[config.mk]
export PLATFORM = ihp-sg13g2
export DESIGN_NAME = ef_in_pacer
export DESIGN_NICKNAME = d
export VERILOG_FILES = /design/src/rtl/ef_in_pacer.sv
export SDC_FILE = /design/constraint.sdc
export NUM_CORES = 1
export LEC_CHECK = 0
export BUFFER_PORTS_ARGS = -buffer_cell sg13g2_buf_2
export CORE_MARGIN = 20
export CORE_UTILIZATION = 45
export CTS_CLUSTER_DIAMETER = 150
export DETAILED_ROUTE_END_ITERATION = 8
export PLACE_DENSITY = 0.67
export SYNTH_ARGS = -nofsm -noshare
export SYNTH_HDL_FRONTEND = slang
export SYNTH_SLANG_ARGS = --single-unit
[constraint.sdc]
create_clock -name clk -period 1 [get_ports clk]
set_input_delay 0.1 -clock clk [delete_from_list [all_inputs] [get_ports clk]]
set_output_delay 0.1 -clock clk [all_outputs]
set_load 0.01 [all_outputs]
[src/rtl/ef_in_pacer.sv]
// ef_in_pacer: paces an irregular upstream sample stream into the folded equalizer.
// Samples are buffered in a small circular FIFO and released one at a time, no
// faster than one every PERIOD cycles (the equalizer frame length).
//
// Parameters:
//   DI_W   - sample width (signed Q2.5 by default; data is passed through untouched)
//   DEPTH  - FIFO depth in samples, power of two, >= 2
//   PERIOD - minimum spacing in cycles between issues, >= 2
//
// Ports:
//   clk       - clock, rising edge
//   rst       - asynchronous active-high reset
//   in_valid  - upstream sample strobe
//   in_data   - upstream sample
//   in_ready  - FIFO has room (level < DEPTH); ignores a same-cycle pop
//   out_valid - registered single-cycle issue strobe (equalizer valid_i)
//   out_data  - registered issued sample, held between issues (equalizer data_i)
//   level     - registered FIFO occupancy, 0..DEPTH
//   overflow  - registered sticky flag, set when a sample is dropped on a full FIFO
//   clr_ovf   - synchronous clear of overflow; a same-edge drop wins
module ef_in_pacer #(
  parameter int unsigned DI_W   = 8,
  parameter int unsigned DEPTH  = 8,
  parameter int unsigned PERIOD = 20
) (
  input  logic                       clk,
  input  logic                       rst,
  input  logic                       in_valid,
  input  logic [DI_W-1:0]            in_data,
  output logic                       in_ready,
  output logic                       out_valid,
  output logic [DI_W-1:0]            out_data,
  output logic [$clog2(DEPTH):0]     level,
  output logic                       overflow,
  input  logic                       clr_ovf
);

  localparam int unsigned PtrW = $clog2(DEPTH);
  localparam int unsigned LvlW = PtrW + 1;
  localparam int unsigned GapW = $clog2(PERIOD);

  // Elaboration-time parameter sanity.
  if (DEPTH < 2 || (DEPTH & (DEPTH - 1)) != 0) begin : gen_bad_depth
    $error("ef_in_pacer: DEPTH must be a power of two and at least 2");
  end
  if (PERIOD < 2) begin : gen_bad_period
    $error("ef_in_pacer: PERIOD must be at least 2");
  end

  typedef enum logic [0:0] {StIdle, StGap} state_e;

  state_e                state_q, state_d;
  logic [GapW-1:0]       gap_q, gap_d;
  logic [PtrW-1:0]       wr_ptr_q, wr_ptr_d;
  logic [PtrW-1:0]       rd_ptr_q, rd_ptr_d;
  logic [LvlW-1:0]       level_q, level_d;
  logic                  out_valid_q, out_valid_d;
  logic [DI_W-1:0]       out_data_q, out_data_d;
  logic                  overflow_q, overflow_d;
  logic [DI_W-1:0]       mem_q [DEPTH];

  logic                  wr_en;
  logic                  drop;
  logic                  issue;

  // Room is judged on the registered level only, so a full FIFO rejects a write
  // even on the edge where it also issues.
  assign in_ready = (level_q < LvlW'(DEPTH));
  assign wr_en    = in_valid & in_ready;
  assign drop     = in_valid & ~in_ready;
  assign issue    = (state_q == StIdle) && (level_q != '0);

  // Pacing FSM: IDLE issues as soon as a sample is buffered, GAP counts out the
  // remainder of the frame so consecutive issues land exactly PERIOD cycles apart.
  always_comb begin
    state_d = state_q;
    gap_d   = gap_q;
    unique case (state_q)
      StIdle: begin
        if (issue) begin
          gap_d   = GapW'(PERIOD - 1);
          state_d = StGap;
        end
      end
      StGap: begin
        gap_d = gap_q - GapW'(1);
        if (gap_d == '0) begin
          state_d = StIdle;
        end
      end
    endcase
  end

  // FIFO pointers, occupancy and output registers.
  always_comb begin
    wr_ptr_d    = wr_ptr_q;
    rd_ptr_d    = rd_ptr_q;
    level_d     = level_q;
    out_valid_d = issue;
    out_data_d  = out_data_q;
    overflow_d  = overflow_q;

    // DEPTH is a power of two, so natural pointer overflow gives the wrap.
    if (wr_en) begin
      wr_ptr_d = wr_ptr_q + PtrW'(1);
    end
    if (issue) begin
      rd_ptr_d   = rd_ptr_q + PtrW'(1);
      out_data_d = mem_q[rd_ptr_q];
    end

    unique case ({wr_en, issue})
      2'b10:   level_d = level_q + LvlW'(1);
      2'b01:   level_d = level_q - LvlW'(1);
      default: level_d = level_q;
    endcase

    // Set beats clear when both happen on one edge.
    if (drop) begin
      overflow_d = 1'b1;
    end else if (clr_ovf) begin
      overflow_d = 1'b0;
    end
  end

  always_ff @(posedge clk or posedge rst) begin
    if (rst) begin
      state_q     <= StIdle;
      gap_q       <= '0;
      wr_ptr_q    <= '0;
      rd_ptr_q    <= '0;
      level_q     <= '0;
      out_valid_q <= 1'b0;
      out_data_q  <= '0;
      overflow_q  <= 1'b0;
    end else begin
      state_q     <= state_d;
      gap_q       <= gap_d;
      wr_ptr_q    <= wr_ptr_d;
      rd_ptr_q    <= rd_ptr_d;
      level_q     <= level_d;
      out_valid_q <= out_valid_d;
      out_data_q  <= out_data_d;
      overflow_q  <= overflow_d;
    end
  end

  // Storage needs no reset: entries are only read after being written, and a
  // reset empties the FIFO by clearing the pointers and level.
  always_ff @(posedge clk) begin
    if (wr_en) begin
      mem_q[wr_ptr_q] <= in_data;
    end
  end

  assign out_valid = out_valid_q;
  assign out_data  = out_data_q;
  assign level     = level_q;
  assign overflow  = overflow_q;

`ifndef SYNTHESIS
  a_level_range : assert property (@(posedge clk) disable iff (rst) level_q <= LvlW'(DEPTH));
  a_idle_gap    : assert property (@(posedge clk) disable iff (rst)
                                   (state_q == StIdle) |-> (gap_q == '0));
  a_gap_nonzero : assert property (@(posedge clk) disable iff (rst)
                                   (state_q == StGap) |-> (gap_q != '0));
`endif

endmodule

Word level (Yosys, flattened, before mapping)
Memories as Yosys holds them, arrays and structs flattened. A register that Yosys moved wholly into a read port is not among the register bits.
Index checks and enable logic that the tools add are counted.
{ "totals": {"regBits": 18, "mem_bits_rw": 64, "output_inout_bits": 15, "wordCells": 36, "n_memories": 1} }
{ "op_classes": {"add_sub_neg": 5, "magnitude_cmp": 1, "eq_ne": 3, "mux": 10, "bitwise_logic": 4, "n_reduce_logical": 5} }
{ "memory_table": {"columns": ["memory", "words", "width", "read_ports", "rd_ports_with_merged_regs", "wr", "line", "source"], "rows": [
  ["mem_q", 8, 8, 1, 1, 1, "60", "logic [DI_W-1:0] mem_q [DEPTH];"]
]} }
{ "ops": {"columns": ["cell", "count"], "rows": [
  ["case mux 5 bit (2 select lines)", 1],
  ["case mux 4 bit (2 select lines)", 1],
  ["adder 3 x 1 -> 3 bit, second input constant", 2],
  ["2-to-1 mux 1 bit", 6],
  ["zero test 5 bit", 1],
  ["2-to-1 mux 5 bit", 1],
  ["subtractor 5 x 1 -> 5 bit, second input constant", 1],
  ["adder 4 x 1 -> 4 bit, second input constant", 1],
  ["less-than comparator 4 bit, second input constant", 1],
  ["nonzero test 2 bit", 2],
  ["nonzero test 4 bit", 1],
  ["subtractor 4 x 1 -> 4 bit, second input constant", 1],
  ["bitwise AND 1 bit", 2],
  ["== test 2 x 1 -> 1 bit, second input constant", 1],
  ["== test 2 bit, second input constant", 1],
  ["inequality test 2 bit, second input constant", 1],
  ["inverter 1 bit", 2],
  ["case mux 1 bit (2 select lines)", 1],
  ["logical AND 1 bit", 1]
]} }

Depth between registers and ports, before layout
Gate-level depths: netlist of run 1.
{ "logic_depth": {"ltp_word": 4, "depth_mapped": 5, "mapped_depth_nobuf": 4} }

Worst setup path after synthesis of run 1
Ideal clock, no wire load.
{ "synth_path": {"kind": "reg-to-reg", "start": "register level_q[3] (netlist: level[3])", "end": "memory mem_q[1][0]", "setup_ps": 122, "t_arrival_ps": 970, "path_slack_ps": -92, "stages_incl_launch_ff": 5, "path_buffers": 0, "synth_period_minus_slack_ps": 1092, "cell_sequence": "dfrbpq_1 -> nor2b_2 -> nand2_2 -> nor3_2 -> mux2_1"} }
{ "synth_via": {"elab_chain_len": 4} }
{ "synth_rtl": {"columns": ["element", "line", "source"], "rows": [
  ["start, declared", "56", "logic [LvlW-1:0] level_q, level_d;"],
  ["start signal, assigned", "141", "level_q <= level_d;"],
  ["less-than comparator 4 bit", "68", "assign in_ready = (level_q < LvlW'(DEPTH));"],
  ["bitwise AND 1 bit", "69", "assign wr_en = in_valid & in_ready;"],
  ["2-to-1 mux 1 bit", "151", "if (wr_en) begin"],
  ["2-to-1 mux 1 bit (implied by the code)", "152", "mem_q[wr_ptr_q] <= in_data;"],
  ["end, declared", "60", null]
]} }
Every way passes these cells.

Final worst setup path of run 1
{ "layout_path": {"start": "register level_q[3] (netlist: level[3])", "end": "memory mem_q[6][3]"} }
The elaborated chain is that of the path after synthesis.

==> results.txt, run 1 <==
status: finished, violations left
violated checks: max-fanout violations
Metal4 wire length: 278 um
crit path DAT: 1200 ps
fin area: 0.00929 mm^2
r2r setup slk: 20 ps
reg2reg end: mem_q[6][3]
P&R area growth vs syn: 23.9%
die height: 169 um
Highest Clock Rate: 1.02 GHz
remaining antenna violation count after routing: 0
via count of the first global-routing pass: 2860
Total Die Area: 0.0286 mm^2
Clock Skew: 7.36 ps
routed wl Metal3: 5430 um
R2R depth: 6
CP Class: reg -> reg
Post-Syn Area: 0.00750 mm^2
CTS sink cnt: 90
initial antenna violation count: 0
WHS Endpoint: mem_q[7][0]
root buffer cell: buf_4
GRT overflow: 0
Final Util: 57.9%
DP Area: 0.00868 mm^2
R2R Path Start: level[3]
TritonCTS Buffers: 17
CTS tree: done
Slew HR: 90.9%
Post-DP HPWL: 8640 um
maximum VDD drop: 0.0153 V
pin count of the biggest net entering global routing: 17
Slew @ Worst Pin: 229 ps
RSZ-0062 raised after global routing: yes
max-fanout violation count: 1
vias per inst: 5.78
Port Buf Inserts: 26
flops & latches, synth: 90
WP data required: 1220 ps
minimum clock period: 980 ps
Critical Path End Type: flop
final wirelength: 12000 um
sequential fraction of the synthesis area: 58.8%
worst hold margin: 21.0 ps
Ant. Diodes: 0
Slew Limit Fails: 0
final hold viol count: 0
Clock Latency Late Sink: 340 ps
initial DRC count: 104
post-synthesis instance total: 294
CP startpoint: level[3]
GRT Overall Usage: 6.01%
CP Max Fanout: 5
DRC viols: 0
CP Launch Type: flop
Die X-Extent: 169 um
Hold Path Depth: 2
Initial Utilization: 46.7%
wire per inst: 26.8 um
TAP cells: 0
Worst Min Path Start: in_data[0]
# rows: 33
router iterations before antenna repair: 4
Pleak: 486 nW
H-tree depth: 4
Final nets: 457
Core Area: 0.0160 mm^2
Metal2 wire length: 6320 um
Final Wtd Congestion: 0.478
first-pass GRT wire length: 19000 um
Hold WC Path Type: in -> reg
Yosys warnings: 1
final setup fails: 0
Max-Cap Viols: 0
fin crit share: 98.0%
Clock Path Buffers: 2
syn_area_per_cell: 25.5 um^2
routed vias: 2597
synth unique cells: 32
Top Ports: 27
share of cells above drive strength 1: 18.9%
Cell Pwr Density: 833 mW/mm^2
clk slew on worst S/H paths: 30 ps
synthesized netlist by cell type:
library cell / count / area, um^2
nor3_2: 2 / 32.7
nor4_1: 1 / 10.9
o21ai_1: 11 / 99.8
nor2_1: 6 / 43.5
buf_2: 4 / 36.3
nor2_2: 6 / 65.3
nand2b_1: 4 / 36.3
and4_1: 1 / 14.5
xor2_1: 1 / 14.5
nand2b_2: 1 / 14.5
a21oi_2: 1 / 14.5
mux2_1: 105 / 1910
and3_1: 2 / 25.4
buf_4: 1 / 14.5
a221oi_1: 3 / 43.5
buf_1: 6 / 43.5
a21oi_1: 6 / 54.4
xnor2_1: 6 / 87.1
inv_1: 9 / 49.0
nor2b_2: 1 / 12.7
tiehi: 1 / 7.26
nand3_1: 1 / 9.07
a22oi_1: 1 / 10.8
dfrbpq_1: 90 / 4410
nand2_2: 1 / 10.9
and2_1: 1 / 9.07
or4_1: 1 / 14.5
nand2_1: 6 / 43.5
nor2b_1: 2 / 18.1
or2_1: 1 / 9.07
mux4_1: 8 / 305
nor3_1: 4 / 36.3
logic make-up (layout without fill, tap and decap cells):
kind of cell              Yosys count  in the layout  synth area share, %
other                               1             64               0.0968
buffers and inverters              20            112                 1.91
DFF                                90             90                 58.8
muxes                             113            113                 29.5
xor gates and xnor gates            7              7                 1.35
AOI/OAI and AO/OA                  22             22                 2.97
and+or+nand+nor                    41             41                 5.42
area by class of cell:
class | count | area (um^2)
clock buffers | 17 | 392
fillers | 806 | 6750
flip-flops and latches | 90 | 4410
repair buffers | 80 | 992
tie cells | 64 | 464
multi-input cells | 183 | 2950
clock inverters | 6 | 32.7
inverters | 9 | 50.8
per-layer routing:
layer	up-vias	share of wire [%]	GRT usage, %
Metal3	22	45	9.82
Metal2	1190	53	14.6
Metal5	-	0	0
Metal1	1385	-	-
Metal4	0	2.3	0.240
state kept, by name, summed over array words and instances, names as in the netlist:
name,cells
mem_q,64
out_data,8
gap_q,5
level,4
rd_ptr_q,3
wr_ptr_q,3
out_valid,1
overflow,1
state_q,1
worst max path at each step:
stage          slack (ps)  depth (start not counted)          end
5_1_grt               -40                          5  mem_q[1][7]
4_1_cts                 3                          4  out_data[4]
3_3_place_gp          -50                          4  out_data[7]
3_5_place_dp          -90                          4  out_data[7]
6_report               20                          6  mem_q[6][3]
2_1_floorplan         -70                          4  mem_q[1][0]
per-stage QoR:
step           setup slack (ps)  total power [W]  instances  TNS [ps]
2_1_floorplan             -68.2          0.00545        357      -767
3_3_place_gp              -48.3          0.00561        417      -118
3_5_place_dp              -85.5          0.00564        417      -348
4_1_cts                    2.92          0.00777        444         0
5_1_grt                   -41.9          0.00799        449      -835
6_report                   19.8          0.00774        449         0
placed cells by master (no fill, tap or decap), types with 4 or more instances in the layout:
cell | synthesis | layout
mux4_1 | 8 | 8
buf_4 | 1 | 4
a21oi_1 | 6 | 6
o21ai_1 | 11 | 11
buf_1 | 6 | 22
buf_2 | 4 | 32
nor2_1 | 6 | 6
nand2b_1 | 4 | 4
inv_1 | 9 | 14
buf_8 | 0 | 33
tiehi | 1 | 64
dfrbpq_1 | 90 | 88
mux2_1 | 105 | 105
nor2_2 | 6 | 6
dlygate4sd3_1 | 0 | 6
nand2_1 | 6 | 6
xnor2_1 | 6 | 6
worst max-delay path, cell delays in order (launching register included):
cell and delay (ps):
dfrbpq_2 190, nor2b_2 100, nand2b_2 110, buf_1 100
nor2_2 100, buf_8 120, mux2_1 150
repair_timing:
item                                    in CTS  in global routing
resized for setup                            3                  9
setup buffers                                2                  1
endpoints found under the setup margin      16                 54
hold buffers                                 2                  4
cloned                                       0                  0
pin swaps                                    2                  5
hold endpoints to repair                     2                 16
power breakdown:
part / switching, W / internal [W]
sequential: 0.0000757 / 0.00505
combinational: 0.000257 / 0.000229
clock: 0.000908 / 0.00122
total: 0.00124 / 0.00650
No activity file was read; power rests on OpenSTA's default activity.
==> inputs of run 2 (changes only) <==
Settings changed: ABC_AREA set to 1.
==> results.txt, run 2 <==
Post-DP HPWL: 10200 um (+18%)
Highest Clock Rate: 0.988 GHz (-3.2%)
final wirelength: 14000 um (+17%)
fin crit share: 101% (+3.2 points)
non-filler cells in the finished layout: 629 (+40%)
CTS tree: done
router iterations before antenna repair: 4 (unchanged)
routed vias: 3470 (+34%)
CP Class: reg -> reg
remaining antenna violation count after routing: 0 (unchanged)
Clock Path Buffers: 2 (unchanged)
P&R area growth vs syn: 29.0%
reg2reg end: mem_q[3][0]
Total Die Area: 0.0287 mm^2 (+0.44%)
vias per inst: 5.52 (-4.6%)
worst slack, placed: -147 ps (-61.8 ps)
via count of the first global-routing pass: 3481 (+22%)
area share of the leading cell type in the synthesized netlist: 58.4% (-0.34 points)
root buffer cell: buf_4
most common cell after layout, fill and taps aside: dfrbpq_1
DRC viols: 0 (unchanged)
DP Area: 0.00862 mm^2 (-0.75%)
R2R depth: 8 (+2)
overall power: 0.00986 W (+27%)
TAP cells: 0 (unchanged)
CP Launch Type: flop
violated checks: max-fanout violations, negative setup slack
Core Area: 0.0161 mm^2 (+0.37%)
Final Wtd Congestion: 0.479 (+0.13%)
CP Max Fanout: 8 (+3)
WP data required: 1210 ps (about the same)
top_reg_cell synth: dfrbpq_1
Slew HR: 89.1% (-1.7 points)
clk slew on worst S/H paths: 30 ps (about the same)
status: finished, violations left
most common cell in the netlist: dfrbpq_1
Clock Latency Late Sink: 340 ps (about the same)
Worst Min Path Start: in_valid
Clock Skew: 6.45 ps (-0.911 ps)
Initial Utilization: 46.8% (+0.097 points)
Yosys warnings: 1 (unchanged)
final hold viol count: 0 (unchanged)
post-synthesis instance total: 455 (+55%)
Slew @ Worst Pin: 272 ps (+43.8 ps)
minimum clock period: 1010 ps (+32.3 ps)
most frequent cells in the layout: 87 x dfrbpq_1, 71 x nand2_1, 64 x tiehi
# rows: 33 (unchanged)
WHS Endpoint: level[3]
Cell Pwr Density: 1010 mW/mm^2 (+22%)
max reg flops: 64 (unchanged)
synth unique cells: 26 (-19%)
sequential fraction of the synthesis area: 58.4% (-0.34 points)
crit path DAT: 1220 ps (+20 ps)
Port Buf Inserts: 26 (unchanged)
Hold WC Path Type: in -> reg
GRT Overall Usage: 6.75% (+0.74 points)
flops & latches, synth: 90 (unchanged)
first-pass GRT wire length: 21700 um (+14%)
pin count of the biggest net entering global routing: 17 (unchanged)
leading area contributor after synthesis: dfrbpq_1
Ant. Diodes: 0 (unchanged)
CTS sink cnt: 90 (unchanged)
maximum VDD drop: 0.0358 V (+130%)
Final nets: 637 (+39%)
initial DRC count: 120 (+15%)
placed cells: 579 (+39%)
Post-Syn Area: 0.00754 mm^2 (+0.58%)
Synth area leaders: dfrbpq_1 58%, o21ai_1 7.5%, nand2_1 7.3%
Top Ports: 27 (unchanged)
Pleak: 456 nW (-6.1%)
r2r setup slk: -10 ps (-30 ps)
initial antenna violation count: 0 (unchanged)
die height: 169 um (+0.22%)
GRT overflow: 0 (unchanged)
Max-Cap Viols: 0 (unchanged)
wire per inst: 22.3 um (-17%)
share of cells above drive strength 1: 22.4% (+3.5 points)
H-tree depth: 4 (unchanged)
Synth top cells by count: 90 x dfrbpq_1, 76 x nand2_1, 62 x o21ai_1
final setup fails: 13 (+13)
Die X-Extent: 169 um (+0.22%)
Worst Slack Setup Final: -12.5 ps (-32.3 ps)
syn_area_per_cell: 16.6 um^2 (-35%)
RSZ-0062 raised after global routing: yes
fin area: 0.00973 mm^2 (+4.7%)
Slew Limit Fails: 0 (unchanged)
Critical Path End Type: flop
TritonCTS Buffers: 17 (unchanged)
Hold Path Depth: 6 (+4)
R2R Path Start: level[3]
Largest Register: mem_q
max-fanout violation count: 1 (unchanged)
-- run 2: cell count changes after synthesis, sizes merged, moves of 8 or more --
cell    before  now
nand3        1   51
nand2        7   83
nand2b       5   34
o21ai       11   62
a21oi        7   38
inv          9   33
buf         11   20
mux2       105    0
mux4         8    0
nor2        12   29
-- run 2: logic make-up after synthesis --
group                     share of synthesized area [%]
buffers and inverters                              5.29
xor gates and xnor gates                           1.35
DFF                                                58.4
AOI/OAI and AO/OA                                  12.7
and+or+nand+nor                                    22.2
other                                            0.0962
-- run 2: layout make-up --
class	instances	area (um^2)
fill	871	6380
sequential	90	4410
multi-input combinational	311	2880
timing repair buffer	108	1360
tie	64	464
clock buffer	17	392
inverter	33	194
clock inverter	6	32.7
-- run 2: timing repair --
action                                 4_1_cts  5_1_grt
pin swaps                                    5        7
hold buffers                                 2        1
endpoints found under the hold margin        1        1
setup buffers                               10       16
setup endpoints to repair                   54       71
gates resized for setup                     16       56
-- run 2: how the worst max path moves through the flow --
stage                  start           to  slack, ps  cells past startpoint
finish              level[3]  mem_q[3][0]        -10                      8
global route        level[3]  mem_q[3][0]        -80                      8
CTS                 level[3]  mem_q[3][0]        -20                      8
global placement    level[3]  mem_q[5][3]       -130                      8
floorplan           level[2]     level[1]         20                      8
detailed placement  level[3]  mem_q[5][3]       -150                      8
-- run 2: worst max-delay path, cell delays in order, from the launching register on --
cell	delay, ps
dfrbpq_2	200
inv_4	30
nand2_2	90
inv_2	50
nand2_2	90
nor2_2	100
nand2_2	110
buf_8	120
o21ai_1	90
-- run 2: metal layers --
layer   wire length [um]  GRT usage (%)
Metal5                 0              0
Metal4               177          0.112
Metal3              6230           11.1
Metal2              7610           16.5
-- run 2: where the power goes --
group | internal, W | switching [W]
clock network | 0.00123 | 0.000900
logic | 0.000814 | 0.000769
registers | 0.00583 | 0.000322
-- run 2: metrics by stage --
stage	utilization (%)	hold slack (ps)	setup TNS (ps)
detailed placement	53.5	252	-2610
global placement	53.5	247	-1020
global route	60.4	60.4	-2680
floorplan	-	181	0
CTS	57.6	48.4	-48.4
finish	60.4	69.2	-58.8
